<file path="config.mk">
export PLATFORM = asap7
export DESIGN_NAME = io_port_peripheral
export DESIGN_NICKNAME = d
export VERILOG_FILES = /design/src/rtl/io_port_peripheral.sv
export SDC_FILE = /design/constraint.sdc
export NUM_CORES = 1
export LEC_CHECK = 0
export BUFFER_PORTS_ARGS = -buffer_cell BUFx4_ASAP7_75t_R
export CAP_MARGIN = 10
export CELL_PAD_IN_SITES_DETAIL_PLACEMENT = 1
export CELL_PAD_IN_SITES_GLOBAL_PLACEMENT = 1
export CORE_MARGIN = 1.2
export CORE_UTILIZATION = 51
export CORNER = WC
export CTS_CLUSTER_DIAMETER = 40
export DETAILED_ROUTE_END_ITERATION = 8
export PLACE_DENSITY_LB_ADDON = 0.1
export SKIP_CTS_REPAIR_TIMING = 1
export SLEW_MARGIN = 40
export SYNTH_ARGS = -nofsm -noshare
export SYNTH_HDL_FRONTEND = slang
export SYNTH_SLANG_ARGS = --single-unit
</file>
<file path="constraint.sdc">
# times in ps, capacitances in fF
create_clock -name Clk -period 710 [get_ports Clk]
set_input_delay 35.5 -clock Clk [delete_from_list [all_inputs] [get_ports Clk]]
set_output_delay 35.5 -clock Clk [all_outputs]
set_load 1 [all_outputs]
</file>
<file path="src/rtl/io_port_peripheral.sv">
// I/O peripheral on the processor In/Out/Int lines: RX FIFO feeding the In port,
// TX FIFO fed by the Out port, and a paced interrupt request for pending input.
module io_port_peripheral #(
    parameter int DEPTH     = 4,
    parameter int INT_WIDTH = 2,
    parameter int INT_GAP   = 4
) (
    input  logic                     Clk,
    input  logic                     Rst,
    input  logic [15:0]              ext_data,
    input  logic                     ext_valid,
    output logic                     ext_ready,
    output logic [15:0]              cpu_in,
    input  logic                     cpu_in_rd,
    output logic                     cpu_int,
    input  logic                     int_en,
    input  logic [15:0]              cpu_out,
    input  logic                     cpu_out_wr,
    output logic [15:0]              tx_data,
    output logic                     tx_valid,
    input  logic                     tx_ready,
    output logic [$clog2(DEPTH):0]   rx_count,
    output logic [$clog2(DEPTH):0]   tx_count,
    output logic                     tx_overflow
);

    localparam int AW = $clog2(DEPTH);
    localparam int CW = AW + 1;
    localparam logic [CW-1:0] FULL       = CW'(DEPTH);
    localparam logic [3:0]    WIDTH_LAST = 4'(INT_WIDTH - 1);
    localparam logic [3:0]    GAP_LAST   = (INT_GAP > 0) ? 4'(INT_GAP - 1) : 4'd0;

    typedef enum logic [1:0] {
        S_IDLE,
        S_ASSERT,
        S_WAIT_ACK,
        S_GAP
    } int_state_t;

    // ---------------------------------------------------------------- RX FIFO
    logic [15:0]   rx_mem [DEPTH];
    logic [AW-1:0] rx_wr_ptr;
    logic [AW-1:0] rx_rd_ptr;
    logic          rx_push;
    logic          rx_pop;

    // Readiness comes from the registered count only, so a same-cycle pop never frees a full FIFO.
    assign ext_ready = (rx_count != FULL);
    assign rx_push   = ext_valid & ext_ready;
    assign rx_pop    = cpu_in_rd & (rx_count != '0);
    assign cpu_in    = (rx_count != '0) ? rx_mem[rx_rd_ptr] : '0;

    always_ff @(posedge Clk or posedge Rst) begin
        if (Rst) begin
            rx_wr_ptr <= '0;
            rx_rd_ptr <= '0;
            rx_count  <= '0;
        end else begin
            if (rx_push) rx_wr_ptr <= rx_wr_ptr + 1'b1;
            if (rx_pop)  rx_rd_ptr <= rx_rd_ptr + 1'b1;
            case ({rx_push, rx_pop})
                2'b10:   rx_count <= rx_count + 1'b1;
                2'b01:   rx_count <= rx_count - 1'b1;
                default: rx_count <= rx_count;
            endcase
        end
    end

    always_ff @(posedge Clk) begin
        if (rx_push) rx_mem[rx_wr_ptr] <= ext_data;
    end

    // ---------------------------------------------------------------- TX FIFO
    logic [15:0]   tx_mem [DEPTH];
    logic [AW-1:0] tx_wr_ptr;
    logic [AW-1:0] tx_rd_ptr;
    logic          tx_full;
    logic          tx_push;
    logic          tx_pop;

    assign tx_full  = (tx_count == FULL);
    assign tx_valid = (tx_count != '0);
    assign tx_push  = cpu_out_wr & ~tx_full;
    assign tx_pop   = tx_valid & tx_ready;
    assign tx_data  = tx_valid ? tx_mem[tx_rd_ptr] : '0;

    always_ff @(posedge Clk or posedge Rst) begin
        if (Rst) begin
            tx_wr_ptr   <= '0;
            tx_rd_ptr   <= '0;
            tx_count    <= '0;
            tx_overflow <= 1'b0;
        end else begin
            if (tx_push) tx_wr_ptr <= tx_wr_ptr + 1'b1;
            if (tx_pop)  tx_rd_ptr <= tx_rd_ptr + 1'b1;
            if (cpu_out_wr && tx_full) tx_overflow <= 1'b1;
            case ({tx_push, tx_pop})
                2'b10:   tx_count <= tx_count + 1'b1;
                2'b01:   tx_count <= tx_count - 1'b1;
                default: tx_count <= tx_count;
            endcase
        end
    end

    always_ff @(posedge Clk) begin
        if (tx_push) tx_mem[tx_wr_ptr] <= cpu_out;
    end

    // ---------------------------------------------------------- interrupt FSM
    int_state_t state;
    int_state_t state_next;
    logic [3:0] width_cnt;
    logic [3:0] width_cnt_next;
    logic [3:0] gap_cnt;
    logic [3:0] gap_cnt_next;
    logic       ack_seen;
    logic       ack_seen_next;

    always_ff @(posedge Clk or posedge Rst) begin
        if (Rst) begin
            state     <= S_IDLE;
            width_cnt <= '0;
            gap_cnt   <= '0;
            ack_seen  <= 1'b0;
            cpu_int   <= 1'b0;
        end else begin
            state     <= state_next;
            width_cnt <= width_cnt_next;
            gap_cnt   <= gap_cnt_next;
            ack_seen  <= ack_seen_next;
            cpu_int   <= (state_next == S_ASSERT);
        end
    end

    always_comb begin
        state_next     = state;
        width_cnt_next = width_cnt;
        gap_cnt_next   = gap_cnt;
        ack_seen_next  = ack_seen;
        unique case (state)
            S_IDLE: begin
                if (int_en && (rx_count != '0)) begin
                    state_next     = S_ASSERT;
                    width_cnt_next = '0;
                    ack_seen_next  = 1'b0;
                end
            end
            S_ASSERT: begin
                // A pop inside the pulse counts as the acknowledge; the pulse still runs full width.
                if (width_cnt == WIDTH_LAST) begin
                    gap_cnt_next = '0;
                    if (ack_seen || rx_pop)
                        state_next = (INT_GAP == 0) ? S_IDLE : S_GAP;
                    else
                        state_next = S_WAIT_ACK;
                end else begin
                    width_cnt_next = width_cnt + 1'b1;
                    if (rx_pop) ack_seen_next = 1'b1;
                end
            end
            S_WAIT_ACK: begin
                if (rx_pop) begin
                    gap_cnt_next = '0;
                    state_next   = (INT_GAP == 0) ? S_IDLE : S_GAP;
                end
            end
            S_GAP: begin
                if (gap_cnt == GAP_LAST)
                    state_next = S_IDLE;
                else
                    gap_cnt_next = gap_cnt + 1'b1;
            end
            default: state_next = S_IDLE;
        endcase
    end

endmodule
</file>
<file path="asap7_excerpts/config.mk">
# Some lines of asap7/config.mk
# The design's config.mk overrides what is set with ?=.
export DONT_USE_CELLS          = *x1p*_ASAP7* *xp*_ASAP7*
export DONT_USE_CELLS          += SDF* ICG*
export MIN_ROUTING_LAYER       ?= M2
export MIN_CLK_ROUTING_LAYER   ?= M4
export MAX_ROUTING_LAYER       ?= M7
</file>
<file path="asap7_excerpts/tech.lef">
# Some lines of asap7/lef/asap7_tech_1x_201209.lef
LAYER M2
  TYPE ROUTING ;
  DIRECTION HORIZONTAL ;
  WIDTH 0.018 ;
  PITCH 0.045 0.036 ;
END M2
LAYER M3
  TYPE ROUTING ;
  DIRECTION VERTICAL ;
  PITCH 0.036 ;
  WIDTH 0.018 ;
END M3
LAYER M4
  TYPE ROUTING ;
  DIRECTION HORIZONTAL ;
  PITCH 0.048 ;
  WIDTH 0.024 ;
END M4
LAYER M5
  TYPE ROUTING ;
  DIRECTION VERTICAL ;
  PITCH 0.048 ;
  WIDTH 0.024 ;
END M5
LAYER M6
  TYPE ROUTING ;
  DIRECTION HORIZONTAL ;
  PITCH 0.064 ;
  WIDTH 0.032 ;
END M6
LAYER M7
  TYPE ROUTING ;
  DIRECTION VERTICAL ;
  PITCH 0.064 ;
  WIDTH 0.032 ;
  TYPE ROUTING ;
  DIRECTION VERTICAL ;
END M7
# Some lines of asap7/lef/asap7sc7p5t_28_R_1x_220121a.lef
SITE asap7sc7p5t
  CLASS CORE ;
  SIZE 0.054 BY 0.270 ;
END asap7sc7p5t
</file>
<file path="asap7_excerpts/setRC.tcl">
# Some lines of asap7/setRC.tcl
# Resistance in kohm and capacitance in fF, per um of wire. Final timing uses extracted values instead.
set_layer_rc -layer M2 -resistance 4.62311E-02 -capacitance 1.84542E-01
set_layer_rc -layer M3 -resistance 3.63251E-02 -capacitance 1.53955E-01
set_layer_rc -layer M4 -resistance 2.03083E-02 -capacitance 1.89434E-01
set_layer_rc -layer M5 -resistance 1.93005E-02 -capacitance 1.71593E-01
set_layer_rc -layer M6 -resistance 1.18619E-02 -capacitance 1.76146E-01
set_layer_rc -layer M7 -resistance 1.25311E-02 -capacitance 1.47030E-01
set_wire_rc -signal -resistance 3.23151E-02 -capacitance 1.73323E-01
set_wire_rc -clock -resistance 5.13971E-02 -capacitance 1.44549E-01
</file>
<file path="asap7_excerpts/cells.lib">
/* An excerpt, not the whole library; the values are those that the flow read. Cells: for some kinds
   of gate, the type with the most instances after synthesis. It also covers part of the worst setup
   path after layout. Delay tables are given for some arcs of that path. Where several tables fit an
   arc's edges, the slowest sets its delay; tables that set no delay on this path are left out. All
   files have the units and conditions of the first. Everything else is left out. */
/* asap7/lib/NLDM/asap7sc7p5t_AO_RVT_SS_nldm_211120.lib.gz */
library (asap7sc7p5t_AO_RVT_SS_nldm_211120) {
  delay_model : table_lookup;
  capacitive_load_unit (1,ff);
  leakage_power_unit : "1pW";
  time_unit : "1ps";
  voltage_unit : "1V";
  nom_temperature : 100;
  nom_voltage : 0.63;
  operating_conditions (PVT_0P63V_100C) {
    process : 1;
    temperature : 100;
    voltage : 0.63;
  }
  cell (AO21x2_ASAP7_75t_R) {
    area : 0.10206;
    leakage_power () {
      value : 2239.41;
    }
    pin (Y) {
      direction : output;
      function : "(A1 * A2) + (B)";
      max_capacitance : 92.16;
    }
    pin (A1) {
      direction : input;
      capacitance : 0.514953;
    }
    pin (A2) {
      direction : input;
      capacitance : 0.529686;
    }
    pin (B) {
      direction : input;
      capacitance : 0.530288;
    }
  }
}
/* asap7/lib/NLDM/asap7sc7p5t_INVBUF_RVT_SS_nldm_220122.lib.gz */
library (asap7sc7p5t_INVBUF_RVT_SS_nldm_211120) {
  lu_table_template (delay_template_7x7_x1) {
    variable_1 : input_net_transition;
    variable_2 : total_output_net_capacitance;
  }
  cell (BUFx4_ASAP7_75t_R) {
    area : 0.10206;
    pin (Y) {
      direction : output;
      function : "A";
      max_capacitance : 184.32;
      timing () {
        related_pin : "A";
        timing_sense : positive_unate;
        timing_type : combinational;
        cell_fall (delay_template_7x7_x1) {
          index_1 ("5, 10, 20, 40, 80, 160, 320");
          index_2 ("2.88, 5.76, 11.52, 23.04, 46.08, 92.16, 184.32");
          values ( \
            "39.754, 45.3062, 54.242, 69.6961, 98.4042, 154.572, 266.457", \
            "41.3493, 46.899, 55.8737, 71.2988, 99.9874, 156.179, 268.107", \
            "44.8485, 50.4083, 59.4001, 74.8202, 103.532, 159.745, 271.653", \
            "52.3152, 57.8161, 66.8055, 82.2616, 110.973, 167.198, 279.097", \
            "66.2139, 71.813, 80.8017, 96.1431, 124.639, 180.904, 293.059", \
            "86.3026, 92.5362, 102.195, 118.1, 146.905, 202.523, 314.259", \
            "112.779, 119.771, 130.383, 147.168, 176.588, 232.386, 343.491" \
          );
        }
      }
    }
    pin (A) {
      direction : input;
      capacitance : 0.511385;
    }
  }
  cell (INVx1_ASAP7_75t_R) {
    area : 0.04374;
    leakage_power () {
      value : 707.158;
    }
    pin (Y) {
      direction : output;
      function : "!A";
      max_capacitance : 46.08;
    }
    pin (A) {
      direction : input;
      capacitance : 0.578766;
    }
  }
}
/* asap7/lib/NLDM/asap7sc7p5t_OA_RVT_SS_nldm_211120.lib.gz */
library (asap7sc7p5t_OA_RVT_SS_nldm_211120) {
  lu_table_template (delay_template_7x7_x1) {
    variable_1 : input_net_transition;
    variable_2 : total_output_net_capacitance;
  }
  cell (OA211x2_ASAP7_75t_R) {
    area : 0.11664;
    pin (Y) {
      direction : output;
      function : "(A1 * B * C) + (A2 * B * C)";
      max_capacitance : 92.16;
      timing () {
        related_pin : "C";
        timing_sense : positive_unate;
        timing_type : combinational;
        when : "(A1 * A2 * B)";
        cell_fall (delay_template_7x7_x1) {
          index_1 ("5, 10, 20, 40, 80, 160, 320");
          index_2 ("1.44, 2.88, 5.76, 11.52, 23.04, 46.08, 92.16");
          values ( \
            "55.3076, 61.622, 71.4805, 87.7391, 116.997, 173.55, 285.534", \
            "56.8892, 63.1709, 73.0247, 89.2667, 118.586, 175.052, 287.016", \
            "60.2558, 66.5479, 76.3532, 92.6877, 122.004, 178.452, 290.452", \
            "67.6786, 73.9354, 83.786, 100.105, 129.462, 185.945, 297.911", \
            "82.7357, 88.9136, 98.7675, 115.105, 144.441, 200.895, 312.886", \
            "109.168, 115.834, 126.065, 142.508, 171.878, 228.248, 340.224", \
            "146.833, 154.321, 165.662, 183.218, 213.314, 269.73, 381.673" \
          );
        }
      }
    }
    pin (A1) {
      direction : input;
      capacitance : 0.452518;
    }
    pin (A2) {
      direction : input;
      capacitance : 0.481403;
    }
    pin (B) {
      direction : input;
      capacitance : 0.364942;
    }
    pin (C) {
      direction : input;
      capacitance : 0.375156;
    }
  }
}
/* asap7/lib/NLDM/asap7sc7p5t_SEQ_RVT_SS_nldm_220123.lib */
library (asap7sc7p5t_SEQ_RVT_SS_nldm_220123) {
  cell (DFFHQNx1_ASAP7_75t_R) {
    area : 0.2916;
    leakage_power () {
      value : 3148.24;
    }
    pin (QN) {
      direction : output;
      function : "IQN";
      max_capacitance : 46.08;
    }
    pin (CLK) {
      direction : input;
      capacitance : 0.446638;
    }
    pin (D) {
      direction : input;
      capacitance : 0.524726;
    }
    ff (IQN,IQNN) {
      clocked_on : "CLK";
      next_state : "!D";
    }
  }
}
/* asap7/lib/NLDM/asap7sc7p5t_SIMPLE_RVT_SS_nldm_211120.lib.gz */
library (asap7sc7p5t_SIMPLE_RVT_SS_nldm_211120) {
  cell (AND3x1_ASAP7_75t_R) {
    area : 0.08748;
    leakage_power () {
      value : 1507.8;
    }
    pin (Y) {
      direction : output;
      function : "(A * B * C)";
      max_capacitance : 46.08;
    }
    pin (A) {
      direction : input;
      capacitance : 0.548668;
    }
    pin (B) {
      direction : input;
      capacitance : 0.511133;
    }
    pin (C) {
      direction : input;
      capacitance : 0.510343;
    }
  }
}
</file>
[Yosys cells after proc, flatten, opt, wreduce, memory -nomap -nowiden]
Memories as Yosys holds them, arrays and structs flattened.
Cells that the tools add are included.
Word-level totals
  memory bits (writable): 128
  memories: 2
  word-level logic and storage cells: 85
  input bits: 39
  register bits after elaboration: 27
Operators by class
  eq/ne operators: 18
  mux-type cells: 25
  reductions and logical operators: 13
  bitwise operators: 5
  add/subtract/negate cells: 10
Memories
  rx_mem: depth 4, width 16, read ports 1, clocked after Yosys merged registers in 0, write ports 1, line 41  | logic [15:0] rx_mem [DEPTH];
  tx_mem: depth 4, width 16, read ports 1, clocked after Yosys merged registers in 0, write ports 1, line 74  | logic [15:0] tx_mem [DEPTH];
Operators with widths (number)
  2-to-1 mux 16 bit: 2
  2-to-1 mux 4 bit: 5
  != test 2 bit, second input constant: 6
  one-hot mux 3 bit (2 select lines): 2
  one-hot mux 4 bit (3 select lines): 1
  nonzero test 3 bit: 3
  adder 2 x 1 -> 2 bit, second input constant: 4
  adder 4 x 1 -> 4 bit, second input constant: 2
  == test 2 x 1 -> 1 bit, second input constant: 4
  == test 2 bit, second input constant: 4
  2-to-1 mux 1 bit: 8
  2-to-1 mux 2 bit: 4
  one-hot mux 2 bit (4 select lines): 1
  one-hot mux 4 bit (2 select lines): 1
  AND reduction 4 bit: 2
  adder 3 x 1 -> 3 bit, second input constant: 2
  nonzero test 2 bit: 3
  subtractor 3 x 1 -> 3 bit, second input constant: 2
  AND 1 bit: 4
  == test 4 x 1 -> 1 bit, second input constant: 1
  == test 4 x 2 -> 1 bit, second input constant: 1
  == test 3 bit, second input constant: 1
  != test 3 bit, second input constant: 1
  AND reduction 3 bit: 1
  5 further kinds: 6

[Depth between registers and ports, before layout]
  word-level depth: 7
  gate-level depth with buffers: 7
  gate-level depth less buffers: 4

[Worst setup path before layout]
Ideal clock, no wire load.
  path kind: reg2reg
  from: register rx_count[0]
  to: memory rx_mem[1][10]
  arrival time: 341.2 ps
  period minus slack after synthesis: 369.3 ps
  library setup time: 28.1 ps
  path slack: 340.7 ps
  cell stages (with the launch flop): 7
  path through: DFFASRHQNx1 > NAND2x2 > OA211x2 > BUFx6f > AND2x4 > BUFx6f > AO21x2
On the way
  longest elaborated chain between the ends: 4
Ends and longest elaborated chain
  start, declared: line 22  | output logic [$clog2(DEPTH):0] rx_count,
  start signal, assigned: line 62  | 2'b10: rx_count <= rx_count + 1'b1;
  start signal, assigned: line 63  | 2'b01: rx_count <= rx_count - 1'b1;
  start signal, assigned: line 64  | default: rx_count <= rx_count;
  != test 3 bit: line 48  | assign ext_ready = (rx_count != FULL);
  AND 1 bit: line 49  | assign rx_push = ext_valid & ext_ready;
  2-to-1 mux 1 bit: line 70  | if (rx_push) rx_mem[rx_wr_ptr] <= ext_data;
  2-to-1 mux 1 bit (not written as such): line 70
  end, declared: line 41
No other way between the ends.

[Worst setup path after layout]
  from: register rx_rd_ptr[1]
  to: output port cpu_in[12]
On the way
  longest elaborated chain between the ends: 2
Ends and longest elaborated chain
  start, declared: line 43  | logic [AW-1:0] rx_rd_ptr;
  start signal, assigned: line 60  | if (rx_pop) rx_rd_ptr <= rx_rd_ptr + 1'b1;
  memory read (4 x 16 bit)
  2-to-1 mux 16 bit: line 51  | assign cpu_in = (rx_count != '0) ? rx_mem[rx_rd_ptr] : '0;
  end, declared: line 13  | output logic [15:0] cpu_in,
No other way between the ends.

[The excerpt's cells in the synthesized netlist]
Cells by type
  INVx1: number 153, area of all instances 6.692 sq um
  DFFHQNx1: number 128, area of all instances 37.325 sq um
  AND3x1: number 104, area of all instances 9.098 sq um
  AO21x2: number 81, area of all instances 8.267 sq um
  OA211x2: number 71, area of all instances 8.281 sq um
  types not in the excerpt (31): number 365, area of all instances 44.848 sq um
  all cells: number 902, area of all instances 114.511 sq um

[Worst setup path after layout, arc by arc]
Loads are pin plus wire capacitance. Wire resistance can move a delay away from a plain table lookup.
Start of the path
  path kind: reg2out
  clock arrival at the launching flip-flop: 124.3 ps
Arcs
  DFFASRHQNx1: pins CLK->QN, transitions rise->rise, wire delay to the input 0.0 ps, input slew 23.5 ps, fanout 17, output load 10.29 fF, arc delay 154.8 ps, arrival at the output 279.2 ps
  INVx1: pins A->Y, transitions rise->fall, wire delay to the input 0.8 ps, input slew 171.2 ps, fanout 3, output load 2.31 fF, arc delay 55.0 ps, arrival at the output 334.9 ps
  BUFx3: pins A->Y, transitions fall->fall, wire delay to the input 0.1 ps, input slew 62.7 ps, fanout 9, output load 6.21 fF, arc delay 52.7 ps, arrival at the output 387.7 ps
  BUFx3: pins A->Y, transitions fall->fall, wire delay to the input 0.8 ps, input slew 30.6 ps, fanout 7, output load 4.52 fF, arc delay 39.7 ps, arrival at the output 428.3 ps
  OA211x2: pins C->Y, transitions fall->fall, wire delay to the input 1.6 ps, input slew 24.6 ps, fanout 1, output load 1.18 fF, arc delay 60.8 ps, arrival at the output 490.7 ps
  OA21x2: pins A1->Y, transitions fall->fall, wire delay to the input 0.2 ps, input slew 22.7 ps, fanout 1, output load 0.68 fF, arc delay 37.7 ps, arrival at the output 528.6 ps
  BUFx4: pins A->Y, transitions fall->fall, wire delay to the input 0.1 ps, input slew 14.4 ps, fanout 1, output load 1.22 fF, arc delay 39.7 ps, arrival at the output 568.4 ps
End of the path
  arrival time: 568.5 ps
  data required time: 674.5 ps
  path slack: 106.0 ps

==> impl_metrics.env <==
export IMPL_status="finished, final reports clean"
export IMPL_avgViaCountPerCell=7.27
export IMPL_max_freq_ghz=1.66
export IMPL_grt_overflow=0
export IMPL_ys_types=36
export IMPL_wl_m4_um=229
export IMPL_crit_type="register to output port"
export IMPL_place_area_um2=123
export IMPL_wl_m3_um=1350
export IMPL_n_fill_cell=1659
export IMPL_cap_violations=0
export IMPL_switching_share=0.336
export IMPL_seq_power_share=0.346
export IMPL_power_density_nw_per_um2=9660
export IMPL_nets=1101
export IMPL_maxSlewHeadroom=0.430
export IMPL_grt_pass1_wl_um=3990
export IMPL_ir_drop_mv=2.94
export IMPL_grt_max_degree=36
export IMPL_finClkSkew_ps=8.61
export IMPL_cts_tree="done"
export IMPL_fin_crit_sh=0.851
export IMPL_syn2layout_area_growth_pct=18.0
export IMPL_first_global_vias=7938
export IMPL_cts_buffers=17
export IMPL_io_buffers=80
export IMPL_wirelength_um=2630
export IMPL_start_kind="register"
export IMPL_rows=54
export IMPL_first_iter_violations=234
export IMPL_syn_inst=902
export IMPL_routedWlPerCell_um=2.22
export IMPL_cts_buffer_depth=2
export IMPL_dpl_cell_count=1072
export IMPL_place_congestion=0.556
export IMPL_finalMaxSlewViolations=0
export IMPL_min_path_cells=4
export IMPL_remaining_drc_errors=0
export IMPL_ys_flop_type="DFFHQNx1"
export IMPL_vias=8602
export IMPL_setup_viol=0
export IMPL_root_buffer="BUFx4"
export IMPL_io_pins=81
export IMPL_start_util=0.527
export IMPL_p_int_uw=866
export IMPL_die_x_um=17.4
export IMPL_crit_required_ps=675
export IMPL_worst_path_max_fanout=17
export IMPL_cts_sink_count=155
export IMPL_clkTransAtPathRegs_ps=23
export IMPL_combPwrFrac=0.479
export IMPL_worst_slew_pin_slew_ps=182
export IMPL_die_height_um=17.4
export IMPL_fin_area_um2=135
export IMPL_utilization=0.622
export IMPL_rsz0062_at_grt="no"
export IMPL_ys_ff_latch=155
export IMPL_clk_insertion_delay_late_ps=125
export IMPL_wl_m2_um=987
export IMPL_p_leak_nw=1590
export IMPL_ys_seq_area_frac=0.415
export IMPL_p_switching_uw=438
export IMPL_coreArea_um2=217
export IMPL_final_cells=1183
export IMPL_clkPwrFrac=0.175
export IMPL_drive_gt1_frac=0.411
export IMPL_grtUsageTotal=0.101
export IMPL_firstDrtPassIters=4
export IMPL_cts_max_level=4
export IMPL_finalSetupTns_ps=0
export IMPL_fin_crit_ps=604
export IMPL_cp_arrival_ps=569
export IMPL_async_reset_ff_frac=0.174
export IMPL_cp_end_kind="output port"
export IMPL_hpwlAfterDp_um=1720
export IMPL_syn_area_per_cell_um2=0.127
export IMPL_reg2reg_depth=4
export IMPL_die_area_um2=302
export IMPL_hold_class="input pin to register"
export IMPL_antenna_cells=0
export IMPL_netlist_area_um2=115
export IMPL_yosysWarningCount=1
export IMPL_antenna_left=0
export IMPL_hold_viol_final=0
[cell usage in the layout (no fill, tap or decap), types with 6 or more instances in the layout]
master / instances
INVx1: 152
DFFHQNx1: 128
AND3x1: 104
BUFx2: 83
AO21x2: 81
BUFx4: 81
NAND2x1: 75
OA211x2: 71
AO21x1: 55
OA21x2: 38
AOI21x1: 34
DFFASRHQNx1: 27
TIEHIx1: 27
BUFx10: 17
OR3x1: 11
BUFx3: 11
XNOR2x2: 9
NAND2x2: 8
BUFx6f: 8
OR2x2: 6
[through the flow]
| step | hold WS [ps] | total power, mW | worst slack [ps] |
|---|---|---|---|
| 2_1_floorplan | 48.2 | 0.954 | 341 |
| 3_3_place_gp | 81.3 | 1.05 | 213 |
| 3_5_place_dp | 84.2 | 1.07 | 219 |
| 4_1_cts | -45.7 | 1.30 | 81.7 |
| 5_1_grt | 0.757 | 1.35 | 81.7 |
| 6_report | 6.01 | 1.31 | 106 |
[synth_stat cells, types with 2 or more instances]
library cell,number,area share
NOR2x1,3,0.0023
AND2x2,3,0.0023
XNOR2x2,9,0.013
NAND3x1,2,0.0028
BUFx4f,4,0.0041
OR5x1,3,0.0031
OA21x2,38,0.034
OR4x1,3,0.0027
NAND2x1,75,0.057
AND2x4,2,0.0025
INVx1,153,0.058
NAND2x2,8,0.010
BUFx6f,20,0.025
BUFx2,30,0.019
AOI21x1,34,0.035
DFFHQNx1,128,0.33
BUFx3,11,0.0084
OR3x1,11,0.0084
AND5x1,2,0.0020
OA211x2,71,0.072
OAI21x1,5,0.0051
XOR2x2,4,0.0056
AO21x2,81,0.072
OR2x2,6,0.0046
DFFASRHQNx1,27,0.089
AND3x1,104,0.079
INVx2,2,0.0010
AO21x1,55,0.042
[power by group through the flow]
stage	clock network, mW	registers (mW)	logic [mW]
after global placement	0	0.459	0.594
after CTS	0.229	0.453	0.618
after detailed placement	0	0.459	0.614
final	0.228	0.452	0.625
after global routing	0.236	0.459	0.656
after floorplan	0	0.438	0.516
[state kept, by name, summed over array words and instances (netlist names), 2 cells and up]
name       count
gap_cnt        4
rx_count       3
rx_mem        64
rx_rd_ptr      2
rx_wr_ptr      2
state          2
tx_count       3
tx_mem        64
tx_rd_ptr      2
tx_wr_ptr      2
width_cnt      4
[final cells by class]
| cell class | instances | area, um^2 | area share |
|---|---|---|---|
| Tie cell | 27 | 1.18 | 0.00874 |
| Sequential cell | 155 | 47.6 | 0.352 |
| Clock inverter | 3 | 0.262 | 0.00194 |
| Clock buffer | 29 | 6.37 | 0.0472 |
| Tap cell | 108 | 3.15 | 0.0233 |
| Timing Repair Buffer | 180 | 16.2 | 0.120 |
| Inverter | 155 | 6.82 | 0.0505 |
| Multi-Input combinational cell | 526 | 53.6 | 0.396 |
[per-layer routing]
metal,global-route usage,vias up,part of all wire
M4,0.0233,76,0.087
M7,0,-,0
M6,0,0,0
M1,-,3298,-
M3,0.215,476,0.51
M5,0.0241,0,0.023
M2,0.226,4752,0.38
[critical path: stages, from the launching register on]
cell and delay, ps:
DFFASRHQNx1 155, INVx1 55, BUFx3 53, BUFx3 40
OA211x2 61, OA21x2 38, BUFx4 40
[worst paths after layout]
kind | to | slack [ps] | start
worst min register to register | tx_overflow | 83 | tx_overflow
worst max-delay path | cpu_in[12] | 106 | rx_rd_ptr[1]
min in group asynchronous | tx_count[2] | 12 | Rst
worst min-delay path | tx_rd_ptr[0] | 6 | tx_ready
max in group asynchronous | tx_wr_ptr[1] | 621 | Rst
worst max register to register | rx_mem[0][6] | 218 | rx_wr_ptr[1]
[cells by family (layout without fill, tap and decap cells)]
group,after synthesis,in the layout,synth area share
DFF,155,155,0.415
AOI/OAI and AO/OA,290,290,0.269
buffers and inverters,220,367,0.117
other,1,27,0.000382
and+or+nand+nor,223,223,0.180
xor gates and xnor gates,13,13,0.0182
Power figures use the tool's default switching activity.
